`config.mk`:
```
export PLATFORM = asap7
export DESIGN_NAME = pwm_frame_loader
export DESIGN_NICKNAME = d
export VERILOG_FILES = /design/src/rtl/pwm_frame_loader_pkg.sv /design/src/rtl/pwm_frame_loader_byte_timer.sv /design/src/rtl/pwm_frame_loader.sv
export SDC_FILE = /design/constraint.sdc
export NUM_CORES = 1
export LEC_CHECK = 0
export BUFFER_PORTS_ARGS = -buffer_cell BUFx2_ASAP7_75t_R
export CAP_MARGIN = 20
export CORE_MARGIN = 1.5
export CORE_UTILIZATION = 30
export CORNER = BC
export DETAILED_ROUTE_END_ITERATION = 7
export PLACE_DENSITY = 0.56
export SLEW_MARGIN = 20
export SYNTH_ARGS = -nofsm -noshare
export SYNTH_HDL_FRONTEND = slang
export SYNTH_HIERARCHICAL = 1
export SYNTH_MINIMUM_KEEP_SIZE = 0
export SYNTH_SLANG_ARGS = --single-unit
export TNS_END_PERCENT = 30
```
`constraint.sdc`:
```
# times in ps, capacitances in fF
create_clock -name clk -period 405 [get_ports clk]
set_clock_uncertainty 10 [all_clocks]
set_input_delay 20.25 -clock clk [delete_from_list [all_inputs] [get_ports clk]]
set_output_delay 20.25 -clock clk [all_outputs]
set_load 1 [all_outputs]
```
`src/rtl/pwm_frame_loader_pkg.sv`:
```
// Shared defaults, reply codes and FSM encoding for the PWM frame loader.
package pwm_frame_loader_pkg;

    localparam int          NUM_CH_DEF      = 11;
    localparam logic [7:0]  SYNC_DEF        = 8'hA5;
    localparam logic [7:0]  ACK             = 8'h06;
    localparam logic [7:0]  NAK             = 8'h15;
    localparam int          TIMEOUT_CYC_DEF = 50000;

    localparam logic [1:0]  ST_IDLE    = 2'd0;
    localparam logic [1:0]  ST_PAYLOAD = 2'd1;
    localparam logic [1:0]  ST_CHECK   = 2'd2;
    localparam logic [1:0]  ST_REPLY   = 2'd3;

    function automatic logic [7:0] sat_inc(input logic [7:0] v);
        return (v == 8'hFF) ? v : v + 8'd1;
    endfunction

endpackage

```
`src/rtl/pwm_frame_loader_byte_timer.sv`:
```
// Inter-byte / reply-wait watchdog: counts enabled cycles since the last clear.
module byte_timer #(
    parameter int TIMEOUT_CYC = 50000
) (
    input  logic clk,
    input  logic rst_n,
    input  logic clear,
    input  logic enable,
    output logic expired
);
    localparam int CW = $clog2(TIMEOUT_CYC + 1);

    logic [CW-1:0] cnt;

    always_ff @(posedge clk) begin
        if (!rst_n || clear)
            cnt <= '0;
        else if (enable && cnt != CW'(TIMEOUT_CYC))
            cnt <= cnt + 1'b1;
    end

    assign expired = enable && (cnt == CW'(TIMEOUT_CYC));

endmodule

```
`src/rtl/pwm_frame_loader.sv`:
```
// Parses SYNC + NUM_CH duty bytes + checksum frames, commits duty atomically, replies ACK/NAK.
module pwm_frame_loader
    import pwm_frame_loader_pkg::*;
#(
    parameter int         NUM_CH      = NUM_CH_DEF,
    parameter logic [7:0] SYNC        = SYNC_DEF,
    parameter int         TIMEOUT_CYC = TIMEOUT_CYC_DEF
) (
    input  logic                clk,
    input  logic                rst_n,
    input  logic [7:0]          rx_data,
    input  logic                new_rx_data,
    input  logic                tx_busy,
    output logic [7:0]          tx_data,
    output logic                new_tx_data,
    output logic [NUM_CH*8-1:0] duty,
    output logic                duty_valid,
    output logic [7:0]          frame_cnt,
    output logic [7:0]          err_cnt
);
    localparam int IDX_W = (NUM_CH > 1) ? $clog2(NUM_CH) : 1;

    logic [1:0]                 state, state_nxt;
    logic                       rx_prev;
    logic                       byte_ev;
    logic                       expired;
    logic                       tmr_clear;
    logic [IDX_W-1:0]           idx;
    logic [7:0]                 sum;
    logic [NUM_CH-1:0][7:0]     shadow;
    logic [NUM_CH-1:0][7:0]     duty_q;
    logic                       last_byte;

    assign byte_ev   = new_rx_data && !rx_prev;
    assign last_byte = (idx == IDX_W'(NUM_CH - 1));

    always_comb begin
        state_nxt = state;
        case (state)
            ST_IDLE:    if (byte_ev && rx_data == SYNC) state_nxt = ST_PAYLOAD;
            ST_PAYLOAD: if (expired) state_nxt = ST_IDLE;
                        else if (byte_ev && last_byte) state_nxt = ST_CHECK;
            ST_CHECK:   if (expired) state_nxt = ST_IDLE;
                        else if (byte_ev) state_nxt = ST_REPLY;
            ST_REPLY:   if (expired || !tx_busy) state_nxt = ST_IDLE;
            default:    state_nxt = ST_IDLE;
        endcase
    end

    // Timer restarts on every byte and on every state change so each phase gets a full window.
    assign tmr_clear = byte_ev || (state_nxt != state);

    byte_timer #(.TIMEOUT_CYC(TIMEOUT_CYC)) u_timer (
        .clk     (clk),
        .rst_n   (rst_n),
        .clear   (tmr_clear),
        .enable  (state != ST_IDLE),
        .expired (expired)
    );

    always_ff @(posedge clk) begin
        if (!rst_n) begin
            state       <= ST_IDLE;
            rx_prev     <= 1'b0;
            idx         <= '0;
            sum         <= '0;
            shadow      <= '0;
            duty_q      <= '0;
            duty_valid  <= 1'b0;
            new_tx_data <= 1'b0;
            tx_data     <= '0;
            frame_cnt   <= '0;
            err_cnt     <= '0;
        end else begin
            rx_prev     <= new_rx_data;
            state       <= state_nxt;
            duty_valid  <= 1'b0;
            new_tx_data <= 1'b0;
            case (state)
                ST_IDLE: begin
                    if (state_nxt == ST_PAYLOAD) begin
                        idx <= '0;
                        sum <= '0;
                    end
                end
                ST_PAYLOAD: begin
                    if (expired)
                        err_cnt <= sat_inc(err_cnt);
                    else if (byte_ev) begin
                        for (int i = 0; i < NUM_CH; i++)
                            if (idx == IDX_W'(i)) shadow[i] <= rx_data;
                        idx <= idx + 1'b1;
                        sum <= sum + rx_data;
                    end
                end
                ST_CHECK: begin
                    if (expired)
                        err_cnt <= sat_inc(err_cnt);
                    else if (byte_ev) begin
                        if (rx_data == sum) begin
                            duty_q     <= shadow;
                            duty_valid <= 1'b1;
                            frame_cnt  <= sat_inc(frame_cnt);
                            tx_data    <= ACK;
                        end else begin
                            err_cnt    <= sat_inc(err_cnt);
                            tx_data    <= NAK;
                        end
                    end
                end
                ST_REPLY: begin
                    if (expired)
                        err_cnt <= sat_inc(err_cnt);
                    else if (!tx_busy)
                        new_tx_data <= 1'b1;
                end
                default: ;
            endcase
        end
    end

    for (genvar g = 0; g < NUM_CH; g++) begin : g_duty
        assign duty[8*g +: 8] = duty_q[g];
    end

endmodule

```
==> Word-level counts from Yosys, hierarchy flattened <==
Index checks and enable logic that the tools add are counted.
{ "totals": {"input_bits": 12, "reg_bits": 233, "elab_cells": 129} }
{ "classes": {"eq_ne": 27, "reduce_logical": 35, "bitwise": 6, "mux": 24, "add_sub_neg": 5} }
{ "ops": {"columns": ["cell", "n"], "rows": [
  ["8-bit two-way mux", 8],
  ["4-bit AND reduction", 14],
  ["8-bit case mux with 2 select lines", 2],
  ["8-bit equality test, second input constant", 3],
  ["16-bit by 1-bit adder with 16-bit output, second input constant", 1],
  ["8-bit by 1-bit adder with 8-bit output, second input constant", 2],
  ["16-bit equality test, second input constant", 1],
  ["4-bit by 3-bit equality test with 1-bit output, second input constant", 4],
  ["16-bit inequality test, second input constant", 1],
  ["4-bit equality test, second input constant", 3],
  ["2-bit two-way mux", 6],
  ["4-bit two-way mux", 3],
  ["8-bit adder", 1],
  ["4-bit by 2-bit equality test with 1-bit output, second input constant", 2],
  ["8-bit equality test", 1],
  ["2-bit case mux with 4 select lines", 1],
  ["4-bit case mux with 2 select lines", 1],
  ["2-bit inequality test, second input constant", 3],
  ["3-bit inequality test, second input constant", 2],
  ["1-bit NOT", 6],
  ["2-bit nonzero test", 3],
  ["1-bit logical AND", 5],
  ["5-bit two-way mux", 1],
  ["5-bit AND reduction", 1],
  ["15 further kinds", 22]
]} }

==> Longest topological paths before layout <==
Gate-level depths: netlist (run 1).
{ "depth": {"word_depth": 9, "mapped_depth": 17, "depth_no_buf": 14} }

==> Hierarchy <==
Netlist (run 1), hierarchy kept.
{ "by_module_without_submodules": {"columns": ["mod", "seq_area_each_um2", "area_each_um2", "n_inst", "cells_each"], "rows": [
  ["pwm_frame_loader", 61.819, 135.521, 1, 1064],
  ["byte_timer", 4.666, 10.891, 1, 82]
]} }

==> Worst setup path after synthesis (run 1) <==
OpenSTA, ideal clock, no wires.
{ "synth_path": {"path_type": "register to register", "startpoint": "register u_timer.cnt[2]", "endpoint": "register u_timer.cnt[0]", "setup_time_ps": 15.3, "period_less_slack_ps": 358.6, "t_arrival_ps": 333.3, "path_buffers": 4, "path_slack_ps": 46.4, "required_ps": 379.7, "stages_incl_launch_ff": 18, "path_cell_list": "DFFHQNx1 AND2x2 AND5x1 AND3x1 AND2x2 BUFx4f INVx1 AND4x1 BUFx3 AND3x1 BUFx2 NAND2x2 AND3x1 OR3x1 INVx1 AND2x2 BUFx2 AND3x1"} }
{ "synth_via": {"elab_chain_cells": 8} }
{ "synth_rtl": {"columns": ["element", "line_no", "text"], "rows": [
  ["start, declared", "pwm_frame_loader_byte_timer.sv:13", "logic [CW-1:0] cnt;"],
  ["start signal, assigned", "pwm_frame_loader_byte_timer.sv:19", "cnt <= cnt + 1'b1;"],
  ["16-bit equality test *", "pwm_frame_loader_byte_timer.sv:22", "assign expired = enable && (cnt == CW'(TIMEOUT_CYC));"],
  ["1-bit logical AND *", "pwm_frame_loader_byte_timer.sv:22", null],
  ["via expired", "pwm_frame_loader.sv:26", "logic expired;"],
  ["1-bit logical OR", "pwm_frame_loader.sv:45", "ST_REPLY: if (expired || !tx_busy) state_nxt = ST_IDLE;"],
  ["2-bit two-way mux", "pwm_frame_loader.sv:45", null],
  ["2-bit case mux with 4 select lines *", "pwm_frame_loader.sv:39", "case (state)"],
  ["2-bit inequality test *", "pwm_frame_loader.sv:51", "assign tmr_clear = byte_ev || (state_nxt != state);"],
  ["1-bit logical OR *", "pwm_frame_loader.sv:51", null],
  ["via tmr_clear", "pwm_frame_loader.sv:27", "logic tmr_clear;"],
  ["1-bit logical OR *", "pwm_frame_loader_byte_timer.sv:16", "if (!rst_n || clear)"]
]} }
The timed path passes the listed nets; every way through them passes the cells marked *.
A chain may end at the register's enable or synchronous reset.

==> Final worst setup path (run 1) <==
{ "layout_path": {"startpoint": "register u_timer.cnt[2]", "endpoint": "register u_timer.cnt[7]"} }
Same word-level chain as after synthesis.

==> out/results.ini, run 1 <==
[power_and_ir_drop]
internal_power_w = 0.00120
swShare_pct = 22.2
p_total_w = 0.00155
power_frac_comb_pct = 2.6
leakage_nw = 108
p_seq_share_pct = 54.8
power.density_nw_per_um2 = 9650
switchingPower_w = 0.000344
vdd_drop_max_mv = 6.88
power_frac_clock_pct = 42.6

[synth]
synth.largest_area_cell = DFFHQNx1
yosys_warnings = 33
ys_seq_area_share_pct = 45.4
yosysMostFrequentCell = DFFHQNx1
synth_top_cell_area_share_pct = 45.4
synthAdderAreaFrac_pct = 0.637
synth-main-ff-cell = DFFHQNx1
synth_compound_area_share_pct = 21.2
syn_area_um2 = 146
synth_comb_area_leader = compound AO/OA/AOI/OAI gates
synthTopCellsByCount = DFFHQNx1 (228), INVx1 (224), OA211x2 (185)
syn_area_per_cell_um2 = 0.128
ys_types = 39
synthCells = 1146
synth-xor-area-share_pct = 2.32
ys_ff_latch = 228
async_flop_share_pct = 0
ys_top_cells_by_area = DFFHQNx1 (45%), OA211x2 (15%), NAND2x1 (9.6%)
synth-simple-area-share_pct = 18.2

[hold_path]
hp-class = input pin to flop
worstHoldStart = rx_data[7]

[route]
drt_iter0_drc = 299
first_pass_iters = 4
viasPerCell = 6.85
postRouteAntennaNets = 0
drt_wl_total_um = 3030
drc = 0
drt-wirelength-per-cell_um = 2.17
vias = 9560

[layout]
diodes = 0
fillers = 2250
fin_area_um2 = 161
area_delta_synth_final_pct = 9.67
drive_gt1_share_pct = 36.0
utilization_pct = 33.3
final_nets = 1241

[floorplan]
dieArea_um2 = 630
dieHeight_um = 25.1
chipWidth_um = 25.1
initial_core_util_pct = 30.4
rows = 81
core-area_um2 = 482
io_pins = 126

[global_routing]
grt_usage_pct = 5.60
gr-total-overflow = 0
first_global_vias = 8596
grt_pass1_wl_um = 4690
grt_max_degree = 77

[clock_tree]
cts_buffers = 14
clkLatencyLatePin_ps = 63
cts_sinks = 228
cts_buffer_depth = 3
root_buffer = BUFx8
clk_pin_slew_ps = 16
cts_setup_buffers = 0
cts_tree = built
ctsHtreeMaxLevel = 1

[timing]
finalSetupTns_ps = 0
relSlewSlack_pct = 44.8
final-max-slew-violation-count = 0
post-route-min-period_ps = 342
rsz0062_at_grt = no
post-route-period-util_pct = 84.5
hold_violations = 0
fmax_ghz = 2.92
setup_viol = 0
worst_slew_pin_slew_ps = 177

[critical_path]
regToRegSetupSlack_ps = 63
crit_required_ps = 450
worst_ep_arrival_time_ps = 387
crit_path_start = u_timer/cnt[2]$_SDFFE_PP0P_
cp-end-kind = flop
crit_type = flop to flop
cp_max_fo = 16
worst_setup_path_start_kind = flop
r2r_start = u_timer/cnt[2]$_SDFFE_PP0P_

[placed_design]
dpl_cell_area_um2 = 154
dp_hpwl_um = 1970
place.gp.congestion = 0.534
numPortBuffers = 121

[run]
drv_cap = 0

[outcome]
status = completed

critical path, cell delays in order, from the launching register on:
cell	delay, ps
DFFHQNx1	47
AND2x2	21
AND5x1	17
AND3x1	15
AND2x2	24
INVx1	9
AND4x1	39
AND3x1	29
NAND2x2	17
AND3x1	18
OR3x1	20
INVx1	6
AND2x2	31
OAI21x1	15
AOI21x1	11
metal layers:
metal | routed length (um) | share of wire, % | track usage, %
M2 | 1400 | 46 | 14.1
M3 | 1360 | 45 | 10.5
M4 | 189 | 6.2 | 1.48
M5 | 78 | 2.6 | 1.22
M6 | 0 | 0 | 0
M7 | 0 | 0 | 0
cell type report:
class,instances,area [um^2],area share (%)
clock inverters,4,0.394,0.245
well taps,162,4.72,2.94
inverters,227,10.0,6.25
tie cells,4,0.175,0.109
multi-input cells,600,62.2,38.7
repair buffers,152,11.6,7.23
clock buffers,19,4.96,3.09
flip-flops and latches,228,66.5,41.4
kinds of logic (layout without fill, tap and decap cells):
| logic type | count (synthesis) | in the layout |
|---|---|---|
| AND/OR/NAND/NOR | 296 | 296 |
| other | 1 | 4 |
| flip-flops | 228 | 228 |
| buffers and inverters | 317 | 402 |
| XOR/XNOR | 21 | 21 |
| adder cells (fa/ha/maj) | 6 | 6 |
| AO/OA/AOI/OAI | 277 | 277 |
placed cells by master, fill, tap and decap left out, types with 3 or more instances in the layout:
master / n
AO22x1: 5
AND3x1: 30
DFFHQNx1: 228
BUFx4f: 3
MAJx2: 4
OR3x1: 24
AO21x1: 46
OA21x2: 15
BUFx16f: 12
NOR2x1: 12
BUFx8: 3
XOR2x2: 12
NAND2x1: 160
BUFx6f: 5
AND2x2: 33
BUFx3: 11
BUFx2: 136
OAI21x1: 9
XNOR2x2: 7
AND5x1: 3
TIELOx1: 4
OA211x2: 185
AOI21x1: 10
OR4x1: 7
OR5x1: 6
INVx1: 224
AND4x1: 11
OR2x2: 6
final timing paths:
| check | to | depth (start not counted) |
|---|---|---|
| worst max-delay path | u_timer/cnt[7]$_SDFFE_PP0P_ | 14 |
| worst min-delay path | shadow[23]$_SDFFE_PN0P_ | 3 |
| worst min register to register | u_timer/cnt[7]$_SDFFE_PP0P_ | 1 |
| worst max register to register | u_timer/cnt[7]$_SDFFE_PP0P_ | 14 |
flip-flops by register name, indices dropped and copies added (netlist names):
register and flops:
duty 88, duty_valid 1, err_cnt 8, frame_cnt 8, idx 4, new_tx_data 1, rx_prev 1, shadow 88
state 2, sum 8, tx_data 3, u_timer/cnt 16
through the flow:
stage / setup slack, ps / hold WS [ps] / std cells
after detailed placement: 62.2 / 29.8 / 1357
after floorplan: 46.4 / 13.2 / 1149
final: 62.8 / 3.19 / 1396
after global placement: 63.3 / 29.7 / 1357
after CTS: 64.3 / 1.66 / 1396
after global routing: 49.0 / 1.87 / 1396
power by group through the flow:
stage          Clock (W)  Sequential, W  Combinational (W)
6_report        0.000659       0.000848          0.0000408
5_1_grt         0.000695       0.000847          0.0000436
4_1_cts         0.000671       0.000849          0.0000417
3_5_place_dp           0       0.000877          0.0000383
3_3_place_gp           0       0.000877          0.0000382
2_1_floorplan          0       0.000877          0.0000309
repair_timing:
action,4_1_cts,5_1_grt
hold buffers,16,0
gates resized for setup,0,0
hold endpoints to repair,86,0
(Power assumes the default switching activity.)
==> inputs of run 2 (changes only) <==
==> constraint.sdc (replaced) <==
# times in ps, capacitances in fF
create_clock -name clk -period 340 [get_ports clk]
set_clock_uncertainty 10 [all_clocks]
set_input_delay 17 -clock clk [delete_from_list [all_inputs] [get_ports clk]]
set_output_delay 17 -clock clk [all_outputs]
set_load 1 [all_outputs]
==> run 2 against run 1 <==
  * Sequential share of layout area is 0.77 points lower
  * Combinational power is 26% higher
  * Clock power is 20% higher
  * Global-route usage is 0.079 points higher
  * Sequential power is 19% higher
  * Critical endpoint is now shadow[40]$_SDFFE_PN0P_
  * Largest power group unchanged
  * Highest routed layer unchanged
==> out/results.ini, run 2 (synthesis gave the netlist of run 1 again) <==
[floorplan]
initial_core_util_pct = 30.4  ; unchanged
io_pins = 126  ; unchanged
chipWidth_um = 25.1  ; unchanged
dieArea_um2 = 630  ; unchanged
rows = 81  ; unchanged
core-area_um2 = 482  ; unchanged
dieHeight_um = 25.1  ; unchanged

[layout]
final_cell_mix = DFFHQNx1 (228), INVx1 (224), OA211x2 (185)  ; unchanged
area_delta_synth_final_pct = 11.8  ; was 9.67%
drive_gt1_share_pct = 37.3  ; was 36.0%
diodes = 0  ; unchanged
fin_area_um2 = 164  ; was 161 um^2
final_common_cell = DFFHQNx1  ; unchanged
final_nets = 1267  ; was 1241

[route]
vias = 9667  ; was 9560
postRouteAntennaNets = 0  ; unchanged
drt-m2-wl_um = 1450  ; was 1400 um
drc = 0  ; unchanged
drt_iter0_drc = 305  ; was 299
m4_wirelength_um = 177  ; was 189 um
drt_wl_total_um = 3090  ; was 3030 um
drt-wirelength-per-cell_um = 2.17  ; about the same
viasPerCell = 6.80  ; was 6.85
first_pass_iters = 4  ; unchanged
dr_wl_m3_um = 1380  ; was 1360 um

[clock_tree]
ctsHtreeMaxLevel = 1  ; unchanged
cts_buffer_depth = 3  ; unchanged
clk_pin_slew_ps = 17  ; was 16 ps
root_buffer = BUFx8  ; unchanged
cts_tree = built  ; unchanged
cts_buffers = 14  ; unchanged
cts_sinks = 228  ; unchanged
cts_setup_buffers = 0  ; unchanged
clkLatencyLatePin_ps = 65  ; was 63 ps

[placed_design]
dp_slack_ps = 30.8  ; was 62.2 ps
numPortBuffers = 121  ; unchanged
place.gp.congestion = 0.544  ; was 0.534
dp_hpwl_um = 2070  ; was 1970 um
dpl_cell_area_um2 = 156  ; was 154 um^2

[global_routing]
gr-total-overflow = 0  ; unchanged
grt_max_degree = 66  ; was 77
grt_pass1_wl_um = 4750  ; was 4690 um
grt_usage_pct = 5.68  ; was 5.60%
first_global_vias = 8741  ; was 8596

[critical_path]
reg2regPathDepth = 12  ; was 14
crit_type = flop to flop  ; unchanged
crit_required_ps = 382  ; was 450 ps
cp-end-kind = flop  ; unchanged
cp_max_fo = 16  ; unchanged
worst_ep_arrival_time_ps = 355  ; was 387 ps
worst_setup_path_start_kind = flop  ; unchanged
regToRegSetupSlack_ps = 27  ; was 63 ps

[power_and_ir_drop]
leakage_nw = 113  ; was 108 nW
power.density_nw_per_um2 = 11300  ; was 9650 nW/um^2
vdd_drop_max_mv = 6.39  ; was 6.88 mV

[timing]
post-route-min-period_ps = 313  ; was 342 ps
finalSetupTns_ps = 0  ; unchanged
final-max-slew-violation-count = 0  ; unchanged
relSlewSlack_pct = 53.8  ; was 44.8%
rsz0062_at_grt = no  ; unchanged
whs_ps = 0.617  ; was 3.19 ps
post-route-period-util_pct = 92.1  ; was 84.5%
setup_slack_ps = 26.9  ; was 62.8 ps
setup_viol = 0  ; unchanged
fmax_ghz = 3.19  ; was 2.92 GHz
worst_slew_pin_slew_ps = 148  ; was 177 ps
hold_violations = 0  ; unchanged

[run]
drv_cap = 0  ; unchanged

[hold_path]
hp-class = input pin to flop  ; unchanged
hold_path_depth = 3  ; unchanged

[outcome]
status = completed  ; unchanged

[run 2: per-layer routing]
layer	part of all wire (%)	track usage, %	vias up
M3	45	10.7	384
M4	5.7	1.34	96
M2	47	14.7	5257
M5	2.4	0.997	0
M1	-	-	3930
M7	0	0	-
M6	0	0	0
[run 2: per-stage QoR]
| stage | utilization (%) | cells | power, W |
|---|---|---|---|
| 4_1_cts | 34.0 | 1422 | 0.00187 |
| 3_5_place_dp | 32.4 | 1374 | 0.00109 |
| 5_1_grt | 34.0 | 1422 | 0.00190 |
| 2_1_floorplan | - | 1149 | 0.00108 |
| 3_3_place_gp | 32.4 | 1374 | 0.00109 |
| 6_report | 34.0 | 1422 | 0.00185 |
[run 2: power breakdown]
group | internal (W) | total, W | switching [W]
Combinational | 0.0000161 | 0.0000514 | 0.0000352
Clock | 0.000413 | 0.000792 | 0.000379
Sequential | 0.00101 | 0.00101 | 0.000000292
[run 2: final timing paths]
path	start	end
worst min register to register	u_timer/cnt[7]$_SDFFE_PP0P_	u_timer/cnt[7]$_SDFFE_PP0P_
worst min-delay path	rx_data[4]	shadow[84]$_SDFFE_PN0P_
worst max-delay path	u_timer/cnt[2]$_SDFFE_PP0P_	shadow[40]$_SDFFE_PN0P_
worst max register to register	u_timer/cnt[2]$_SDFFE_PP0P_	shadow[40]$_SDFFE_PN0P_
[run 2: cell type report]
cell class | count | area [um^2]
multi-input combinational | 600 | 62.3
tap | 162 | 4.72
timing repair buffer | 178 | 14.3
sequential | 228 | 66.5
fill | 2313 | 318
tie | 4 | 0.175
clock inverter | 6 | 0.787
inverter | 227 | 10.0
clock buffer | 17 | 4.84
[run 2: worst max-delay path: stages (launching register included)]
cell	delay [ps]
DFFHQNx1	48
AND2x2	21
AND5x1	18
AND3x1	15
AND2x2	25
INVx1	9
AND4x1	28
BUFx3	27
NAND2x1	12
OR4x1	27
BUFx3	24
NAND2x1	12
OA211x2	20
[run 2: what timing repair did]
| item | in CTS | in global routing |
|---|---|---|
| gates resized for setup | 0 | 0 |
| endpoints found under the setup margin | 0 | 0 |
| endpoints found under the hold margin | 95 | 0 |
| hold buffers | 25 | 0 |
==> inputs of run 3 (changes only) <==
--- a/config.mk
+++ b/config.mk
@@ -5,13 +5,14 @@
 export SDC_FILE = /design/constraint.sdc
 export NUM_CORES = 1
 export LEC_CHECK = 0
+export ABC_AREA = 1
 export BUFFER_PORTS_ARGS = -buffer_cell BUFx2_ASAP7_75t_R
 export CAP_MARGIN = 20
 export CORE_MARGIN = 1.5
 export CORE_UTILIZATION = 30
 export CORNER = BC
 export DETAILED_ROUTE_END_ITERATION = 7
-export PLACE_DENSITY = 0.56
+export PLACE_DENSITY = 0.57
 export SLEW_MARGIN = 20
 export SYNTH_ARGS = -nofsm -noshare
 export SYNTH_HDL_FRONTEND = slang
==> run 3 against run 2 <==
  * Sequential share of layout area shrank 1.7 points
  * Core utilization grew 0.51 points
  * Flip-flop and latch count is the same
  * Global-route usage grew 0.10 points
  * Worst setup slack lost 9.4 ps
  * Synthesized cell count shrank 4.5%
  * Area after synthesis grew 3.0%
  * Die area grew 2.6%
  * Via count shrank 3.0%
  * Design area grew 4.3%
  * Largest cell class is now multi-input gates
==> out/results.ini, run 3 <==
[outcome]
status = completed  ; unchanged

[floorplan]
core-area_um2 = 495  ; was 482 um^2
io_pins = 126  ; unchanged
initial_core_util_pct = 30.5  ; was 30.4%
dieArea_um2 = 646  ; was 630 um^2
rows = 82  ; was 81
dieHeight_um = 25.4  ; was 25.1 um
chipWidth_um = 25.4  ; was 25.1 um

[synth]
synthTopCellsByCount = DFFHQNx1 (228), INVx1 (163), AOI21x1 (130)  ; was DFFHQNx1 (228), INVx1 (224), OA211x2 (185)
ys_ff_latch = 228  ; unchanged
ys_types = 33  ; was 39
synth-main-ff-cell = DFFHQNx1  ; unchanged
synthCells = 1094  ; was 1146
yosysMostFrequentCell = DFFHQNx1  ; unchanged
synth.largest_area_cell = DFFHQNx1  ; unchanged
ys_top_cells_by_area = DFFHQNx1 (44%), AOI21x1 (10%), OAI22x1 (8.6%)  ; was DFFHQNx1 (45%), OA211x2 (15%), NAND2x1 (9.6%)
ys_seq_area_share_pct = 44.1  ; was 45.4%
synth_top_cell_area_share_pct = 44.1  ; was 45.4%
syn_area_um2 = 151  ; was 146 um^2
yosys_warnings = 33  ; unchanged
async_flop_share_pct = 0  ; unchanged
syn_area_per_cell_um2 = 0.138  ; was 0.128 um^2

[placed_design]
dp_slack_ps = 23.6  ; was 30.8 ps
place.gp.congestion = 0.544  ; about the same
dp.cells = 1353  ; was 1374
dpl_cell_area_um2 = 163  ; was 156 um^2
dp_hpwl_um = 2250  ; was 2070 um
numPortBuffers = 121  ; unchanged

[power_and_ir_drop]
vdd_drop_max_mv = 4.77  ; was 6.39 mV
power.density_nw_per_um2 = 11100  ; was 11300 nW/um^2
p_seq_share_pct = 53.2  ; was 54.5%
leakage_nw = 101  ; was 113 nW
switchingPower_w = 0.000430  ; was 0.000414 W
internal_power_w = 0.00147  ; was 0.00144 W
power_frac_clock_pct = 41.1  ; was 42.7%
swShare_pct = 22.7  ; was 22.3%
power_frac_comb_pct = 5.7  ; was 2.8%
p_total_w = 0.00190  ; was 0.00185 W

[hold_path]
hp-class = input pin to flop  ; unchanged
hold_path_depth = 4  ; was 3

[global_routing]
first_global_vias = 8888  ; was 8741
gr-total-overflow = 0  ; unchanged
grt_max_degree = 50  ; was 66
grt_usage_pct = 5.78  ; was 5.68%
grt_pass1_wl_um = 4840  ; was 4750 um

[clock_tree]
clkLatencyLatePin_ps = 62  ; was 65 ps
cts_buffer_depth = 3  ; unchanged
cts_setup_buffers = 0  ; unchanged
cts-resized-gates = 0  ; unchanged
cts_buffers = 13  ; was 14
clk_pin_slew_ps = 15  ; was 17 ps
root_buffer = BUFx8  ; unchanged
cts_sinks = 228  ; unchanged
ctsHtreeMaxLevel = 1  ; unchanged
cts_tree = built  ; unchanged
postCtsHoldBufs = 30  ; was 25

[run]
drv_cap = 0  ; unchanged

[layout]
fin_area_um2 = 171  ; was 164 um^2
final_nets = 1248  ; was 1267
final_cell_mix = DFFHQNx1 (228), INVx1 (162), BUFx2 (152)  ; was DFFHQNx1 (228), INVx1 (224), OA211x2 (185)
area_delta_synth_final_pct = 13.2  ; was 11.8%
drive_gt1_share_pct = 25.7  ; was 37.3%
finalNonFillerCells = 1404  ; was 1422
final_common_cell = DFFHQNx1  ; unchanged
diodes = 0  ; unchanged
fillers = 2349  ; was 2313

[route]
postRouteAntennaNets = 0  ; unchanged
first_pass_iters = 3  ; was 4
drt_iter0_drc = 148  ; was 305
drc = 0  ; unchanged
viasPerCell = 6.68  ; was 6.80
drt-wirelength-per-cell_um = 2.22  ; was 2.17 um
vias = 9373  ; was 9667
drt_wl_total_um = 3120  ; was 3090 um

[timing]
hold_violations = 0  ; unchanged
setup_slack_ps = 17.6  ; was 26.9 ps
finalSetupTns_ps = 0  ; unchanged
setup_viol = 0  ; unchanged
final-max-slew-violation-count = 0  ; unchanged
post-route-period-util_pct = 94.8  ; was 92.1%
post-route-min-period_ps = 322  ; was 313 ps
worst_slew_pin_slew_ps = 194  ; was 148 ps
fmax_ghz = 3.10  ; was 3.19 GHz
rsz0062_at_grt = no  ; unchanged
relSlewSlack_pct = 39.4  ; was 53.8%

[critical_path]
crit_type = flop to flop  ; unchanged
path_buf_inv = 2  ; was 3
crit_required_ps = 375  ; was 382 ps
cp-end-kind = flop  ; unchanged
worst_setup_path_start_kind = flop  ; unchanged
reg2regPathDepth = 12  ; unchanged
path_depth = 12  ; unchanged
cp_max_fo = 21  ; was 16
worst_ep_arrival_time_ps = 358  ; was 355 ps
cpPeakStageDelay_ps = 49  ; was 48 ps
crit_slowest_cell = DFFHQNx1  ; unchanged
crit_chain = NOR2x2 -> NAND2x1 -> NOR2x1 -> NAND2x1 -> NOR2x1 -> INVx1 -> AND3x1 -> NAND2x1 -> NOR2x1 -> NAND2x2 -> BUFx6f -> OAI22x1  ; was AND2x2 -> AND5x1 -> AND3x1 -> AND2x2 -> INVx1 -> AND4x1 -> BUFx3 -> NAND2x1 -> OR4x1 -> BUFx3 -> NAND2x1 -> OA211x2
crit_family = simple AND/OR/NAND/NOR gates  ; unchanged

## run 3: power by group through the flow
stage / registers, W / logic (W) / clock network, W
2_1_floorplan: 0.00104 / 0.0000795 / 0
3_3_place_gp: 0.00104 / 0.0000988 / 0
3_5_place_dp: 0.00104 / 0.0000991 / 0
4_1_cts: 0.00101 / 0.000107 / 0.000794
5_1_grt: 0.00101 / 0.000113 / 0.000816
6_report: 0.00101 / 0.000108 / 0.000781
## run 3: tightest hold or removal path, stage by stage
cell and delay, ps:
BUFx2 11, BUFx2 26, OAI21x1 17, AOI21x1 7
## run 3: per-stage QoR
| step | hold WS (ps) | util (%) |
|---|---|---|
| after global routing | 2.22 | 34.5 |
| after floorplan | 9.96 | - |
| final | 1.38 | 34.5 |
| after CTS | 0.325 | 34.5 |
| after global placement | 23.1 | 32.9 |
| after detailed placement | 23.4 | 32.9 |
## run 3: cell type report
| type | instances | area, um^2 | share of cell area, % |
|---|---|---|---|
| inverter | 168 | 7.45 | 4.37 |
| clock inverter | 2 | 0.467 | 0.273 |
| tie | 4 | 0.175 | 0.103 |
| timing repair buffer | 194 | 15.7 | 9.18 |
| clock buffer | 19 | 5.02 | 2.94 |
| sequential | 228 | 66.5 | 39.0 |
| multi-input combinational | 625 | 70.6 | 41.4 |
| tap | 164 | 4.78 | 2.80 |
## run 3: logic make-up (layout without fill, tap and decap cells)
logic type,after synthesis,in the layout,synth area share [%]
AO/OA/AOI/OAI,360,360,28.8
XOR/XNOR,35,35,3.72
adder cells (fa/ha/maj),2,2,0.271
buffers and inverters,240,383,9.05
flip-flops,228,228,44.1
other,1,4,0.0290
AND/OR/NAND/NOR,228,228,14.0
## run 3: worst paths after layout
| path | start | end | slack, ps |
|---|---|---|---|
| setup / recovery | u_timer/cnt[8]$_SDFFE_PP0P_ | duty[68]$_SDFFE_PN0P_ | 18 |
| hold / removal | rx_data[3] | shadow[19]$_SDFFE_PN0P_ | 1 |
| setup reg to reg | u_timer/cnt[8]$_SDFFE_PP0P_ | duty[68]$_SDFFE_PN0P_ | 18 |
| hold reg to reg | shadow[63]$_SDFFE_PN0P_ | duty[63]$_SDFFE_PN0P_ | 23 |
## run 3: layer usage
| layer | track usage (%) | wire length (um) |
|---|---|---|
| M7 | 0 | 0 |
| M6 | 0 | 0 |
| M5 | 1.08 | 81 |
| M4 | 1.29 | 155 |
| M3 | 11.7 | 1520 |
| M2 | 13.9 | 1360 |
